`src/rtl/dmem_arbiter_pkg.sv`:
```
// Shared definitions for the data-memory arbiter: FSM encoding, address map
// constants and the default starvation limit.
package dmem_arbiter_pkg;

  typedef enum logic [1:0] {
    ST_IDLE  = 2'd0,
    ST_WAIT  = 2'd1,
    ST_FORCE = 2'd2,
    ST_ACK   = 2'd3
  } state_t;

  // Address bit that selects the memory-mapped peripheral window.
  localparam int PERIPH_BIT = 30;

  localparam int STARVE_LIMIT_DEF = 4;

endpackage

```
`src/rtl/dmem_arbiter_if.sv`:
```
// Bundle of CPU, debug and memory-side signals around the data-memory arbiter.
// The slave view belongs to the arbiter; the master view is its surroundings.
interface dmem_arbiter_if #(
  parameter int DATA_W = 32,
  parameter int ADDR_W = 32
);

  logic              cpu_req;
  logic              cpu_we;
  logic [ADDR_W-1:0] cpu_addr;
  logic [DATA_W-1:0] cpu_wdata;
  logic [DATA_W-1:0] cpu_rdata;
  logic              cpu_stall;

  logic              dbg_req;
  logic              dbg_we;
  logic [ADDR_W-1:0] dbg_addr;
  logic [DATA_W-1:0] dbg_wdata;
  logic [DATA_W-1:0] dbg_rdata;
  logic              dbg_ack;
  logic              dbg_err;

  logic [ADDR_W-1:0] mem_addr;
  logic [DATA_W-1:0] mem_wdata;
  logic              mem_read;
  logic              mem_write;
  logic [DATA_W-1:0] mem_rdata;

  modport slave (
    input  cpu_req, cpu_we, cpu_addr, cpu_wdata,
    output cpu_rdata, cpu_stall,
    input  dbg_req, dbg_we, dbg_addr, dbg_wdata,
    output dbg_rdata, dbg_ack, dbg_err,
    output mem_addr, mem_wdata, mem_read, mem_write,
    input  mem_rdata
  );

  modport master (
    output cpu_req, cpu_we, cpu_addr, cpu_wdata,
    input  cpu_rdata, cpu_stall,
    output dbg_req, dbg_we, dbg_addr, dbg_wdata,
    input  dbg_rdata, dbg_ack, dbg_err,
    input  mem_addr, mem_wdata, mem_read, mem_write,
    output mem_rdata
  );

endinterface

```
`src/rtl/dmem_arbiter.sv`:
```
// Shares the data-memory port between the MEM stage (fixed priority) and a
// debug/loader port that is protected from starvation by a forced CPU stall.
module dmem_arbiter
  import dmem_arbiter_pkg::*;
#(
  parameter int DATA_W       = 32,
  parameter int ADDR_W       = 32,
  parameter int STARVE_LIMIT = STARVE_LIMIT_DEF,
  parameter int CNT_W        = 4
) (
  input  logic           clk,
  input  logic           reset,
  dmem_arbiter_if.slave  bus
);

  localparam logic [CNT_W-1:0] CNT_MAX = CNT_W'(STARVE_LIMIT - 1);

  state_t            state;
  state_t            state_nxt;
  logic [CNT_W-1:0]  cnt;
  logic              lat_we;
  logic [ADDR_W-1:0] lat_addr;
  logic [DATA_W-1:0] lat_wdata;
  logic              err_q;
  logic [DATA_W-1:0] rdata_q;

  logic              accept;
  logic              lat_periph;
  logic              dbg_owns;
  logic              cpu_rd;

  assign accept     = (state == ST_IDLE) && bus.dbg_req;
  assign lat_periph = lat_addr[PERIPH_BIT];

  always_ff @(posedge clk or negedge reset) begin
    if (!reset) state <= ST_IDLE;
    else        state <= state_nxt;
  end

  always_comb begin
    state_nxt = state;
    dbg_owns  = 1'b0;
    case (state)
      ST_IDLE: begin
        if (bus.dbg_req) state_nxt = ST_WAIT;
      end
      ST_WAIT: begin
        // Peripheral-window requests are refused without touching memory.
        if (lat_periph) begin
          state_nxt = ST_ACK;
        end else if (!bus.cpu_req) begin
          dbg_owns  = 1'b1;
          state_nxt = ST_ACK;
        end else if (cnt == CNT_MAX) begin
          state_nxt = ST_FORCE;
        end
      end
      ST_FORCE: begin
        dbg_owns  = 1'b1;
        state_nxt = ST_ACK;
      end
      ST_ACK: begin
        state_nxt = ST_IDLE;
      end
      default: begin
        state_nxt = ST_IDLE;
      end
    endcase
  end

  // Counter stops at the limit; WAIT is always left from there.
  always_ff @(posedge clk or negedge reset) begin
    if (!reset) begin
      cnt <= '0;
    end else if (accept) begin
      cnt <= '0;
    end else if ((state == ST_WAIT) && bus.cpu_req && !lat_periph && (cnt != CNT_MAX)) begin
      cnt <= cnt + 1'b1;
    end
  end

  always_ff @(posedge clk or negedge reset) begin
    if (!reset) begin
      lat_we    <= 1'b0;
      lat_addr  <= '0;
      lat_wdata <= '0;
    end else if (accept) begin
      lat_we    <= bus.dbg_we;
      lat_addr  <= bus.dbg_addr;
      lat_wdata <= bus.dbg_wdata;
    end
  end

  always_ff @(posedge clk or negedge reset) begin
    if (!reset) begin
      err_q <= 1'b0;
    end else if (accept) begin
      err_q <= 1'b0;
    end else if ((state == ST_WAIT) && lat_periph) begin
      err_q <= 1'b1;
    end
  end

  always_ff @(posedge clk or negedge reset) begin
    if (!reset) begin
      rdata_q <= '0;
    end else if (dbg_owns && !lat_we) begin
      rdata_q <= bus.mem_rdata;
    end
  end

  // Port mux; everything is held quiet while reset is asserted so an
  // interrupted write cannot reach memory.
  always_comb begin
    bus.mem_addr  = '0;
    bus.mem_wdata = '0;
    bus.mem_read  = 1'b0;
    bus.mem_write = 1'b0;
    bus.cpu_rdata = '0;
    cpu_rd        = 1'b0;
    if (reset) begin
      if (dbg_owns) begin
        bus.mem_addr  = lat_addr;
        bus.mem_wdata = lat_wdata;
        bus.mem_read  = ~lat_we;
        bus.mem_write = lat_we;
      end else begin
        cpu_rd        = bus.cpu_req & ~bus.cpu_we;
        bus.mem_addr  = bus.cpu_addr;
        bus.mem_wdata = bus.cpu_wdata;
        bus.mem_read  = cpu_rd;
        bus.mem_write = bus.cpu_req & bus.cpu_we;
        bus.cpu_rdata = cpu_rd ? bus.mem_rdata : '0;
      end
    end
  end

  assign bus.cpu_stall = (state == ST_FORCE) && bus.cpu_req;
  assign bus.dbg_ack   = (state == ST_ACK);
  assign bus.dbg_err   = (state == ST_ACK) && err_q;
  assign bus.dbg_rdata = rdata_q;

endmodule

```
`src/flat_wrapper.sv`:
```
// flat-port wrapper written by rule: the top's interface ports become plain ports
module dmem_arbiter_flat import dmem_arbiter_pkg::*;
#(
  parameter int DATA_W       = 32,
  parameter int ADDR_W       = 32,
  parameter int STARVE_LIMIT = STARVE_LIMIT_DEF,
  parameter int CNT_W        = 4
)
  (clk, reset, bus_cpu_req, bus_cpu_we, bus_cpu_addr, bus_cpu_wdata, bus_cpu_rdata, bus_cpu_stall, bus_dbg_req, bus_dbg_we, bus_dbg_addr, bus_dbg_wdata, bus_dbg_rdata, bus_dbg_ack, bus_dbg_err, bus_mem_addr, bus_mem_wdata, bus_mem_read, bus_mem_write, bus_mem_rdata);
  dmem_arbiter_if #(.DATA_W(DATA_W), .ADDR_W(ADDR_W)) bus_i ();
  input  logic clk;
  input  logic reset;
  input wire logic [$bits(bus_i.cpu_req)-1:0] bus_cpu_req;
  input wire logic [$bits(bus_i.cpu_we)-1:0] bus_cpu_we;
  input wire logic [$bits(bus_i.cpu_addr)-1:0] bus_cpu_addr;
  input wire logic [$bits(bus_i.cpu_wdata)-1:0] bus_cpu_wdata;
  output wire logic [$bits(bus_i.cpu_rdata)-1:0] bus_cpu_rdata;
  output wire logic [$bits(bus_i.cpu_stall)-1:0] bus_cpu_stall;
  input wire logic [$bits(bus_i.dbg_req)-1:0] bus_dbg_req;
  input wire logic [$bits(bus_i.dbg_we)-1:0] bus_dbg_we;
  input wire logic [$bits(bus_i.dbg_addr)-1:0] bus_dbg_addr;
  input wire logic [$bits(bus_i.dbg_wdata)-1:0] bus_dbg_wdata;
  output wire logic [$bits(bus_i.dbg_rdata)-1:0] bus_dbg_rdata;
  output wire logic [$bits(bus_i.dbg_ack)-1:0] bus_dbg_ack;
  output wire logic [$bits(bus_i.dbg_err)-1:0] bus_dbg_err;
  output wire logic [$bits(bus_i.mem_addr)-1:0] bus_mem_addr;
  output wire logic [$bits(bus_i.mem_wdata)-1:0] bus_mem_wdata;
  output wire logic [$bits(bus_i.mem_read)-1:0] bus_mem_read;
  output wire logic [$bits(bus_i.mem_write)-1:0] bus_mem_write;
  input wire logic [$bits(bus_i.mem_rdata)-1:0] bus_mem_rdata;
  assign bus_i.cpu_req = bus_cpu_req;
  assign bus_i.cpu_we = bus_cpu_we;
  assign bus_i.cpu_addr = bus_cpu_addr;
  assign bus_i.cpu_wdata = bus_cpu_wdata;
  assign bus_cpu_rdata = bus_i.cpu_rdata;
  assign bus_cpu_stall = bus_i.cpu_stall;
  assign bus_i.dbg_req = bus_dbg_req;
  assign bus_i.dbg_we = bus_dbg_we;
  assign bus_i.dbg_addr = bus_dbg_addr;
  assign bus_i.dbg_wdata = bus_dbg_wdata;
  assign bus_dbg_rdata = bus_i.dbg_rdata;
  assign bus_dbg_ack = bus_i.dbg_ack;
  assign bus_dbg_err = bus_i.dbg_err;
  assign bus_mem_addr = bus_i.mem_addr;
  assign bus_mem_wdata = bus_i.mem_wdata;
  assign bus_mem_read = bus_i.mem_read;
  assign bus_mem_write = bus_i.mem_write;
  assign bus_i.mem_rdata = bus_mem_rdata;
  dmem_arbiter #(.DATA_W(DATA_W), .ADDR_W(ADDR_W), .STARVE_LIMIT(STARVE_LIMIT), .CNT_W(CNT_W)) u_core (.clk(clk), .reset(reset), .bus(bus_i));
endmodule
```
`config.mk`:
```
export PLATFORM = asap7
export DESIGN_NAME = dmem_arbiter_flat
export DESIGN_NICKNAME = d
export VERILOG_FILES = /design/src/rtl/dmem_arbiter_pkg.sv /design/src/rtl/dmem_arbiter_if.sv /design/src/rtl/dmem_arbiter.sv /design/src/flat_wrapper.sv
export SDC_FILE = /design/constraint.sdc
export NUM_CORES = 1
export LEC_CHECK = 0
export BUFFER_PORTS_ARGS = -buffer_cell BUFx2_ASAP7_75t_R
export CAP_MARGIN = 10
export CORE_ASPECT_RATIO = 1.4
export CORE_MARGIN = 1.2
export CORE_UTILIZATION = 51
export CORNER = TC
export DETAILED_ROUTE_END_ITERATION = 8
export PLACE_DENSITY_LB_ADDON = 0.25
export REMOVE_ABC_BUFFERS = 1
export SLEW_MARGIN = 25
export SYNTH_ARGS = -nofsm -noshare
export SYNTH_HDL_FRONTEND = slang
export SYNTH_SLANG_ARGS = --single-unit
export TNS_END_PERCENT = 30
```
`constraint.sdc`:
```
# times in ps, capacitances in fF
create_clock -name clk -period 290 [get_ports clk]
set_input_delay 29 -clock clk [delete_from_list [all_inputs] [get_ports clk]]
set_output_delay 29 -clock clk [all_outputs]
set_load 5 [all_outputs]
```
=== Word level (Yosys, flattened, before mapping) ===
Index checks and enable logic that the tools add are counted.

* Register bits: 104

* Mux-type cells: 23
* Bitwise operators: 4
* Add/subtract/negate cells: 1
* Reductions and logical operators: 14
* Eq/ne operators: 7

{| class="wikitable"
|+ Operators by type and width
! operator !! count
|-
| 32-bit two-way mux || 7
|-
| 1-bit logical AND || 8
|-
| 1-bit two-way mux || 8
|-
| 2-bit two-way mux || 4
|-
| 4-bit two-way mux || 2
|-
| 4-bit by 2-bit inequality test with 1-bit output, second input constant || 2
|-
| 2-bit case mux with 4 select lines || 1
|-
| 4-bit by 1-bit adder with 4-bit output, second input constant || 1
|-
| 2-bit equality test, second input constant || 2
|-
| 4-bit by 2-bit equality test with 1-bit output, second input constant || 1
|-
| 2-bit nonzero test || 2
|-
| 1-bit AND || 2
|-
| 2-bit by 1-bit equality test with 1-bit output, second input constant || 1
|-
| 1-bit zero test || 2
|-
| 2-bit zero test || 1
|-
| 2-bit inequality test, second input constant || 1
|-
| 1-bit NOT || 2
|-
| 1-bit case mux with 2 select lines || 1
|-
| 2-bit AND reduction || 1
|}

=== Longest topological paths before layout ===
Gate-level depths: netlist of the first run.

* Word-level depth: 6
* Gate-level depth with buffers: 8
* Depth with buffers taken out: 4

=== Worst setup path before layout of the first run ===
OpenSTA, ideal clock, no wires.

* Path type: register -> output
* Start: reg u_core.state[1]
* End: out bus_mem_addr[0]
* Slack: 19.1 ps
* Arrival time: 241.9 ps
* Cell stages (with the launch flop): 9
* Path buffers: 4
* Path through: DFFASRHQNx1 BUFx6f INVx4 OR4x1 BUFx6f BUFx12f BUFx12f AOI21x1 OA21x2

* Cells in the longest elaborated chain, start to end: 4
* Elaborated cells on any way between the ends: 5
* Classes of those cells: 2 x eq/ne; 3 x mux

{| class="wikitable"
|+ RTL lines
! item !! RTL line !! RTL
|-
| from (decl) || dmem_arbiter.sv:18 || <nowiki>state_t state;</nowiki>
|-
| from (signal assigned) || dmem_arbiter.sv:37 || <nowiki>else state <= state_nxt;</nowiki>
|-
| 2-bit equality test / 2-bit by 1-bit equality test with 1-bit output (equally long branches) || dmem_arbiter.sv:43 || <nowiki>case (state)</nowiki>
|-
| 1-bit case mux with 2 select lines * || dmem_arbiter.sv:43 ||
|-
| 32-bit two-way mux * || dmem_arbiter.sv:122 || <nowiki>if (dbg_owns) begin</nowiki>
|-
| 32-bit two-way mux * || dmem_arbiter.sv:121 || <nowiki>if (reset) begin</nowiki>
|-
| to (decl) || flat_wrapper.sv:26 || <nowiki>output wire logic [$bits(bus_i.mem_addr)-1:0] bus_mem_addr;</nowiki>
|}

Mark *: on every way between the ends. The rest lies on a longest branch, timed or not.

=== Worst setup path in the final report of the first run ===
* Start: reg u_core.state[1]
* End: out bus_mem_read

* Cells in the longest elaborated chain, start to end: 4
* Elaborated cells on any way between the ends: 5
* Classes of those cells: 2 x eq/ne; 3 x mux

{| class="wikitable"
|+ RTL lines
! item !! RTL line !! RTL
|-
| 2-bit equality test / 2-bit by 1-bit equality test with 1-bit output (equally long branches) || dmem_arbiter.sv:43 ||
|-
| 1-bit case mux with 2 select lines * || dmem_arbiter.sv:43 ||
|-
| 1-bit two-way mux * || dmem_arbiter.sv:122 ||
|-
| 1-bit two-way mux * || dmem_arbiter.sv:121 ||
|-
| to (decl) || flat_wrapper.sv:28 || <nowiki>output wire logic [$bits(bus_i.mem_read)-1:0] bus_mem_read;</nowiki>
|}

Marks and branches as above.

==> impl_metrics.tcl, run 1 <==
set metrics [dict create \
    status "finished with violations" \
    violations "setup timing" \
    slowest_delay_ps 74 \
    drive_gt1_frac 0.526 \
    post_drt_wl_per_cell_um 1.98 \
    cp_max_fo 11 \
    die_w_um 13.8 \
    initial_core_util 0.524 \
    drt_iter0_markers 216 \
    syn_area_um2 93.5 \
    synthCells 676 \
    diodes 0 \
    clock_power_share 0.081 \
    required_ps 261 \
    p_comb_frac 0.619 \
    rsz0062_at_grt "yes" \
    synth_top_area_cell "DFFASRHQNx1" \
    hold_path_class "in2async" \
    ys.flop_type "DFFASRHQNx1" \
    synth_compound_area_frac 0.278 \
    switching_share 0.449 \
    layout_min_cycle_time_ps 362 \
    synth-xor-area-share 0 \
    worst-path-stages 7 \
    dr.pass1.iters 4 \
    clock-root-buffer "BUFx4" \
    fillCellCount 763 \
    synth.top_cells.by_count "DFFASRHQNx1, AO21x1, OA21x2, AND3x1, AOI21x1" \
    switchingPower_mw 1.33 \
    timing.hold.ws_ps 3.29 \
    vias 8976 \
    worstSetupStartpointType "flop" \
    clock_sinks 104 \
    synth.area.top_cells "DFFASRHQNx1, AOI21x1, OA21x2, AO21x1, AND3x1" \
    seq_area_frac_synth 0.422 \
    grt_max_degree 87 \
    grt_util_all_layers 0.128 \
    hold_viol_final 0 \
    final_area_um2 142 \
    grt_pass1_vias 8575 \
    async_flop_share 1.00 \
    core_area_um2 178 \
    wl_m3_um 1350 \
    skew_ps 4.77 \
    grt_overflow 0 \
    wl_m2_um 844 \
    via_per_inst 6.49 \
    grt_first_pass_wirelength_um 4280 \
    setup_violations 125 \
    synth_comb_area_leader "compound AO/OA/AOI/OAI gates" \
    fp-row-count 58 \
    stdcell_count 1383 \
    place_inst 1170 \
    synth_area_per_cell_um2 0.138 \
    nets 1428 \
    relSlewSlack 0.475 \
    ys_types 23 \
    drt-total-wl_um 2740 \
    critPathTopFamily "buffers and inverters" \
    synth.most_common_cell "DFFASRHQNx1" \
    path_buf_inv 4 \
    maxSlewViolCount 0 \
    p_leak_nw 116 \
    slowest_stage "DFFASRHQNx1" \
    pin_count 299 \
    hpwlAfterDp_um 1850 \
    cts_max_path_buffers 2 \
    r2r_cells 6 \
    synth_top_area_share 0.422 \
    pwr-share-seq 0.300 \
    wl_m4_um 382 \
    cap_violations 0 \
    critical_path_class "reg2out" \
    total_power_mw 2.97 \
    postRouteAntennaNets 0 \
    areaGrowthSynthToFinish_pct 52.1 \
    critPathCaptureType "output port" \
    max_freq_mhz 2760 \
    clk_latency_ps 67 \
    tritoncts "done" \
    synthAdderAreaFrac 0 \
    internal-power_mw 1.64 \
    dpl-instance-area_um2 122 \
    fin_crit_sh 1.25 \
    cts_buffers 9 \
    dieArea_um2 255 \
    arrival_ps 333 \
    die_h_um 18.4 \
    worstMarginPinSlew_ps 168 \
    cts_max_level 3 \
    path_cells "INVx4 > OR4x1 > BUFx6f > BUFx6f > AOI21x1 > AO21x1 > BUFx2" \
    clk_pin_slew_ps 31 \
    gp_congestion 0.547 \
    yosys.area_share.simple 0.206 \
    cpMostUsedCell "BUFx6f" \
    powerDensity_mw_per_mm2 20900 \
    ys_seq_elements 104 \
    drc_errors 0 \
    ys.warnings.count 1 \
    timing.final.ws_setup_ps -72.2 \
    peakVddDrop_mv 7.40 \
    io_buffers 298 \
]
-- cells by family (layout without fill, tap and decap cells) --
group                  after synthesis  in the layout
other                                1            104
DFF                                104            104
AOI/OAI and AO/OA                  241            241
buffers and inverters              111            599
and+or+nand+nor                    219            219
-- per-stage QoR --
step / utilization / setup TNS, ps / worst slack [ps]
final: 0.797 / -6052 / -72.2
after floorplan: - / -90757 / -830
after global placement: 0.683 / 0 / 7.04
after detailed placement: 0.683 / 0 / 3.66
after global routing: 0.797 / -7034 / -84.2
after CTS: 0.792 / -5543 / -67.0
-- cells in the final DEF (no fill, tap or decap), types with 37 or more instances in the layout --
cell type,netlist,final
AO21x1,71,71
AND3x1,66,65
OA21x2,67,67
TIEHIx1,1,104
INVx1,43,43
NAND2x1,38,38
BUFx6f,3,59
NOR2x1,63,62
AOI21x1,64,64
AND2x2,37,37
BUFx2,42,446
DFFASRHQNx1,104,104
-- power groups by stage --
stage | Sequential [mW] | Combinational (mW) | Clock, mW
finish | 0.891 | 1.84 | 0.240
global route | 0.904 | 1.91 | 0.253
CTS | 0.888 | 1.80 | 0.241
detailed placement | 0.901 | 1.65 | 0
global placement | 0.898 | 1.64 | 0
floorplan | 0.913 | 1.12 | 0
-- state kept, by name, indices dropped and copies added (netlist names) --
| signal | count |
|---|---|
| u_core.cnt | 4 |
| u_core.bus.dbg_rdata | 32 |
| u_core.lat_addr | 32 |
| u_core.lat_wdata | 32 |
| u_core.lat_we | 1 |
| u_core.err_q | 1 |
| u_core.state | 2 |
-- worst reg2reg max path: cells and delay by family (launching register included) --
kind | cells | stage delay [ps]
AOI/OAI and AO/OA | 1 | 28
buffers and inverters | 3 | 78
DFF | 1 | 74
and+or+nand+nor | 2 | 116
-- layer usage --
layer | GRT usage | share of wire | vias up
M1 | - | - | 3352
M2 | 0.251 | 0.31 | 4708
M3 | 0.265 | 0.49 | 766
M4 | 0.0648 | 0.14 | 150
M5 | 0.0485 | 0.057 | 0
M6 | 0 | 0 | 0
M7 | 0 | 0 | -
-- path summary, 6_finish.rpt --
kind | from | endpoint | slack [ps]
setup reg to reg | u_core.state[1]$_DFFE_PN0P_ | u_core.lat_addr[20]$_DFFE_PN0P_ | -12
max in group asynchronous | reset | u_core.bus.dbg_rdata[22]$_DFFE_PN0P_ | 179
min in group clk | bus_dbg_addr[31] | u_core.lat_addr[31]$_DFFE_PN0P_ | 10
hold / removal | reset | u_core.lat_wdata[13]$_DFFE_PN0P_ | 3
setup / recovery | u_core.state[1]$_DFFE_PN0P_ | bus_mem_read | -72
hold reg to reg | u_core.bus.dbg_rdata[4]$_DFFE_PN0P_ | u_core.bus.dbg_rdata[4]$_DFFE_PN0P_ | 56
-- layout make-up --
type | instances | area, um2 | area share
Clock buffer | 11 | 1.30 | 0.00913
Clock inverter | 5 | 0.467 | 0.00328
Inverter | 44 | 1.97 | 0.0138
Multi-Input combinational cell | 460 | 45.3 | 0.319
Sequential cell | 104 | 39.4 | 0.277
Tap cell | 116 | 3.38 | 0.0238
Tie cell | 104 | 4.55 | 0.0320
Timing Repair Buffer | 539 | 45.8 | 0.322
-- what timing repair did --
item                       4_1_cts  5_1_grt
setup endpoints to repair       98      155
gates resized for setup        124       27
pin swaps                       19        6
hold buffers                   194        1
cloned                           0        0
hold endpoints to repair       129        1
setup buffers                    2        0
No activity file was read; power rests on OpenSTA's default activity.
==> inputs of run 2 (changes only) <==
Settings changed: ABC_AREA from default to 1, MAX_ROUTING_LAYER from default to M5.
==> impl_metrics.tcl, run 2 <==
set metrics [dict create \
    status "finished with violations" \
    violations "setup timing" \
    clock_power_share 0.073 \
    ys_seq_elements 104 \
    slowest_delay_ps 84 \
    wl_m4_um 351 \
    worstSetupStartpointType "flop" \
    final_cell_mix "BUFx2, BUFx3, OAI21x1, DFFASRHQNx1, TIEHIx1" \
    synth_comb_area_leader "simple AND/OR/NAND/NOR gates" \
    ys.warnings.count 1 \
    vias 8957 \
    layout_commonest_cell "BUFx2" \
    ys_types 22 \
    r2r_cells 9 \
    cts_max_path_buffers 2 \
    endpoint "bus_cpu_rdata[5]" \
    seq_area_frac_synth 0.402 \
    required_ps 261 \
    setup_violations 126 \
    clock_sinks 104 \
    rr_startpoint "u_core.state[0]$_DFFE_PN0P_" \
    clock-root-buffer "BUFx4" \
    grt_first_pass_wirelength_um 4100 \
    path_cells "INVx3 > BUFx3 > NOR2x2 > AOI21x1 > BUFx4f > AND3x1 > BUFx3" \
    post_drt_wl_per_cell_um 1.93 \
    fin_crit_sh 1.24 \
    drive_gt1_frac 0.549 \
    synth-xor-area-share 0.00327 \
    initial_core_util 0.519 \
    yosys.area_share.simple 0.318 \
    hpwlAfterDp_um 1810 \
    skew_ps 6.36 \
    switchingPower_mw 1.43 \
    slowest_stage "DFFASRHQNx1" \
    cpMostUsedCell "BUFx3" \
    grt_overflow 0 \
    critical_path_class "reg2out" \
    drt_iter0_markers 181 \
    worst-path-stages 7 \
    io_buffers 298 \
    layout_min_cycle_time_ps 361 \
    p_comb_frac 0.666 \
    synth_top_area_cell "DFFASRHQNx1" \
    powerDensity_mw_per_mm2 21200 \
    clk_pin_slew_ps 33 \
    max_freq_mhz 2770 \
    cap_violations 0 \
    synth_compound_area_frac 0.200 \
    areaGrowthSynthToFinish_pct 55.6 \
    relSlewSlack 0.455 \
    switching_share 0.441 \
    synthCells 704 \
    synth_area_per_cell_um2 0.139 \
    pwr-share-seq 0.261 \
    peakVddDrop_mv 6.26 \
    core_area_um2 189 \
    rr_endpoint "u_core.bus.dbg_rdata[6]$_DFFE_PN0P_" \
    path_buf_inv 4 \
    rsz0062_at_grt "yes" \
    cts_max_level 3 \
    dr.pass1.iters 4 \
    gp_congestion 0.601 \
    worstMarginPinSlew_ps 175 \
    synth.most_common_cell "OAI21x1" \
    synth.top_cells.by_count "OAI21x1, DFFASRHQNx1, NAND2x1, NOR2x1, AND2x2" \
    wl_m3_um 1350 \
    pin_count 299 \
    maxSlewViolCount 0 \
    cp_max_fo 13 \
    internal-power_mw 1.81 \
    r2r_slack_ps -6 \
    tritoncts "done" \
    arrival_ps 332 \
    synth_top_area_share 0.402 \
    async_flop_share 1.00 \
    critPathTopFamily "buffers and inverters" \
    place_inst 1199 \
    critPathCaptureType "output port" \
    synth.area.top_cells "DFFASRHQNx1, OAI21x1, NAND2x1, OA21x2, NOR2x1" \
    timing.final.ws_setup_ps -70.7 \
    synthAdderAreaFrac 0 \
    die_h_um 18.8 \
    cts_buffers 9 \
    hold_viol_final 0 \
    dpl_worst_slack_ps 0.403 \
    startpoint "u_core.state[0]$_DFFE_PN0P_" \
    diodes 0 \
    nets 1477 \
    postRouteAntennaNets 0 \
    grt_util_all_layers 0.156 \
    p_leak_nw 128 \
    holdCritStartpoint "bus_mem_rdata[7]" \
    wl_m2_um 888 \
    fp-row-count 60 \
    drc_errors 0 \
    drt-total-wl_um 2770 \
    syn_area_um2 98.0 \
    hold_path_class "in2reg" \
    die_w_um 14.1 \
    via_per_inst 6.24 \
    clk_latency_ps 69 \
    ys.flop_type "DFFASRHQNx1" \
    stdcell_count 1436 \
    dieArea_um2 265 \
    grt_max_degree 91 \
    grt_pass1_vias 8539 \
]
-- run 2: area by class of cell --
type | instances | area, um2
timing repair buffer | 551 | 48.1
tie | 104 | 4.55
inverter | 46 | 2.08
sequential | 104 | 39.4
multi-input combinational | 495 | 53.1
fill | 811 | 36.5
clock inverter | 5 | 0.481
clock buffer | 11 | 1.20
tap | 120 | 3.50
-- run 2: worst min-delay path by stage --
stage	cells after the start	endpoint	slack (ps)
4_1_cts	4	u_core.bus.dbg_rdata[28]$_DFFE_PN0P_	0.02
3_5_place_dp	1	u_core.bus.dbg_rdata[12]$_DFFE_PN0P_	35
2_1_floorplan	0	u_core.bus.dbg_rdata[0]$_DFFE_PN0P_	8
3_3_place_gp	1	u_core.cnt[0]$_DFFE_PN0P_	34
5_1_grt	4	u_core.bus.dbg_rdata[7]$_DFFE_PN0P_	0.4
6_report	4	u_core.bus.dbg_rdata[7]$_DFFE_PN0P_	2
-- run 2: layer usage --
layer	global-route usage	vias up	part of all wire
M1	-	3366	-
M2	0.253	4725	0.32
M3	0.240	692	0.49
M4	0.0478	174	0.13
M5	0.0487	0	0.066
M6	-	0	0
M7	-	-	0
-- run 2: worst reg2reg max path, delay by kind of cell (launching register included) --
family	cells	stage delay, ps
buffers and inverters	5	121
DFF	1	84
AOI/OAI and AO/OA	2	48
and+or+nand+nor	2	25
-- run 2: cells by family (layout without fill, tap and decap cells) --
| family | count (synthesis) | in the layout |
|---|---|---|
| compound gates | 176 | 176 |
| other cells | 1 | 104 |
| simple gates | 317 | 317 |
| flops | 104 | 104 |
| xor+xnor | 2 | 2 |
| buf+inv | 104 | 613 |
-- run 2: through the flow --
step	setup TNS, ps	total power, mW	hold WS, ps	instance area, um2	utilization
2_1_floorplan	-83257	2.04	7.84	97.1	-
3_3_place_gp	0	2.54	34.1	127	0.672
3_5_place_dp	0	2.55	34.6	127	0.672
4_1_cts	-6189	3.01	0.0157	146	0.775
5_1_grt	-7736	3.34	0.380	152	0.807
6_report	-6463	3.24	2.11	152	0.807
-- run 2: power groups by stage --
stage	registers [mW]	clock network [mW]	logic [mW]
finish	0.845	0.235	2.16
global route	0.856	0.250	2.24
CTS	0.832	0.237	1.94
detailed placement	0.845	0	1.71
global placement	0.843	0	1.69
floorplan	0.862	0	1.18
-- run 2: repair_timing --
| action | CTS | global route |
|---|---|---|
| endpoints found under the setup margin | 98 | 128 |
| resized for setup | 117 | 78 |
| pin swaps | 33 | 9 |
| endpoints found under the hold margin | 150 | 5 |
| gates cloned | 7 | 5 |
| setup buffers | 8 | 14 |
| hold buffers | 182 | 5 |
==> inputs of run 3 (changes only) <==
Settings changed: ABC_AREA 1 to default.
==> impl_metrics.tcl, run 3 (synthesized netlist as in run 1, its figures left out) <==
set metrics [dict create \
    status "finished with violations" \
    violations "setup timing" \
    fp-row-count 58 \
    clk_latency_ps 66 \
    post_drt_wl_per_cell_um 1.96 \
    dr.pass1.iters 4 \
    rsz0062_at_grt "yes" \
    die_w_um 13.8 \
    p_leak_nw 113 \
    arrival_ps 334 \
    clock-root-buffer "BUFx4" \
    io_buffers 298 \
    worstMarginPinSlew_ps 129 \
    cpMostUsedCell "BUFx6f" \
    internal-power_mw 1.59 \
    clock_sinks 104 \
    drive_gt1_frac 0.525 \
    grt_first_pass_wirelength_um 4290 \
    dpl_worst_slack_ps 2.35 \
    grt_pass1_vias 8669 \
    cts_buffers 9 \
    worstSetupStartpointType "flop" \
    max_freq_mhz 2760 \
    cp_max_fo 13 \
    clk_pin_slew_ps 32 \
    slowest_stage "DFFASRHQNx1" \
    fin_crit_sh 1.25 \
    slowest_delay_ps 74 \
    startpoint "u_core.state[1]$_DFFE_PN0P_" \
    fin_util 0.788 \
    relSlewSlack 0.596 \
    peakVddDrop_mv 7.35 \
    hold_viol_final 0 \
    setup_violations 115 \
    critical_path_class "reg2out" \
    layout_commonest_cell "BUFx2" \
    path_cells "INVx4 > OR4x1 > BUFx6f > BUFx6f > AND3x1 > OA21x2 > BUFx2" \
    via_per_inst 6.45 \
    grt_util_all_layers 0.167 \
    switchingPower_mw 1.32 \
    switching_share 0.453 \
    drt-total-wl_um 2720 \
    die_h_um 18.4 \
    critPathTopFamily "buffers and inverters" \
    drt_iter0_markers 194 \
    final_cell_mix "BUFx2, DFFASRHQNx1, TIEHIx1, AO21x1, OA21x2" \
    diodes 0 \
    maxSlewViolCount 0 \
    powerDensity_mw_per_mm2 20700 \
    nets 1429 \
    postRouteAntennaNets 0 \
    timing.final.ws_setup_ps -72.7 \
    grt_max_degree 89 \
    vias 8925 \
    cts_max_level 3 \
    skew_ps 6.02 \
    clock_power_share 0.076 \
    p_comb_frac 0.617 \
    dieArea_um2 255 \
    path_buf_inv 4 \
    core_area_um2 178 \
    hold_path_class "in2async" \
    pwr-share-seq 0.306 \
    areaGrowthSynthToFinish_pct 50.4 \
    critPathCaptureType "output port" \
    gp_congestion 0.600 \
    pin_count 299 \
    required_ps 261 \
    grt_overflow 0 \
    layout_min_cycle_time_ps 363 \
    initial_core_util 0.524 \
    cap_violations 0 \
    tritoncts "done" \
    drc_errors 0 \
    cts_max_path_buffers 2 \
    hpwlAfterDp_um 1880 \
    rr_startpoint "u_core.state[1]$_DFFE_PN0P_" \
]
run 3: worst register-to-register path, stage delays in order (launching register included):
cell,delay [ps]
DFFASRHQNx1,74
INVx4,12
OR4x1,40
BUFx6f,27
BUFx6f,41
AOI21x1,18
BUFx12,40
OAI22x1,37
run 3: timing repair:
item,4_1_cts,5_1_grt
endpoints found under the setup margin,98,124
setup buffers,1,0
hold buffers,194,0
pin swaps,18,5
gates resized for setup,98,2
hold endpoints to repair,129,0
cloned,1,0
run 3: power by group through the flow:
stage	clock network (mW)	logic [mW]	registers (mW)
2_1_floorplan	0	1.12	0.913
3_3_place_gp	0	1.64	0.897
3_5_place_dp	0	1.66	0.900
4_1_cts	0.223	1.78	0.888
5_1_grt	0.234	1.87	0.904
6_report	0.222	1.80	0.892
run 3: cell type report:
type / instances / area [um2]
tap: 116 / 3.38
clock buffer: 12 / 1.24
tie: 104 / 4.55
timing repair buffer: 540 / 44.5
fill: 783 / 37.8
sequential: 104 / 39.4
inverter: 44 / 1.97
clock inverter: 4 / 0.350
multi-input combinational: 460 / 45.2
run 3: worst paths after layout:
kind | end | slack (ps) | cells after the start
min in group clk | u_core.err_q$_DFFE_PN0P_ | 5 | 4
hold reg to reg | u_core.bus.dbg_rdata[12]$_DFFE_PN0P_ | 57 | 1
setup / recovery | bus_mem_wdata[15] | -73 | 7
hold / removal | u_core.lat_wdata[9]$_DFFE_PN0P_ | 4 | 3
max in group asynchronous | u_core.bus.dbg_rdata[30]$_DFFE_PN0P_ | 179 | 5
setup reg to reg | u_core.bus.dbg_rdata[2]$_DFFE_PN0P_ | -5 | 7
run 3: routing by layer:
metal | vias to the layer above | wire, um | share of wire | GRT usage
M1 | 3354 | - | - | -
M2 | 4705 | 896 | 0.33 | 0.268
M3 | 728 | 1340 | 0.49 | 0.265
M4 | 138 | 333 | 0.12 | 0.0469
M5 | 0 | 154 | 0.057 | 0.0465
M6 | 0 | 0 | 0 | -
M7 | - | 0 | 0 | -
run 3: through the flow:
step	hold WS [ps]	instance area (um2)	setup TNS, ps	total power, mW	cells
after floorplan	7.84	91.2	-90757	2.03	712
after global placement	37.8	122	0	2.54	1172
after detailed placement	37.5	122	0	2.56	1172
after CTS	2.59	141	-5590	2.89	1384
after global routing	2.17	141	-6875	3.00	1384
final	4.23	141	-5888	2.91	1384
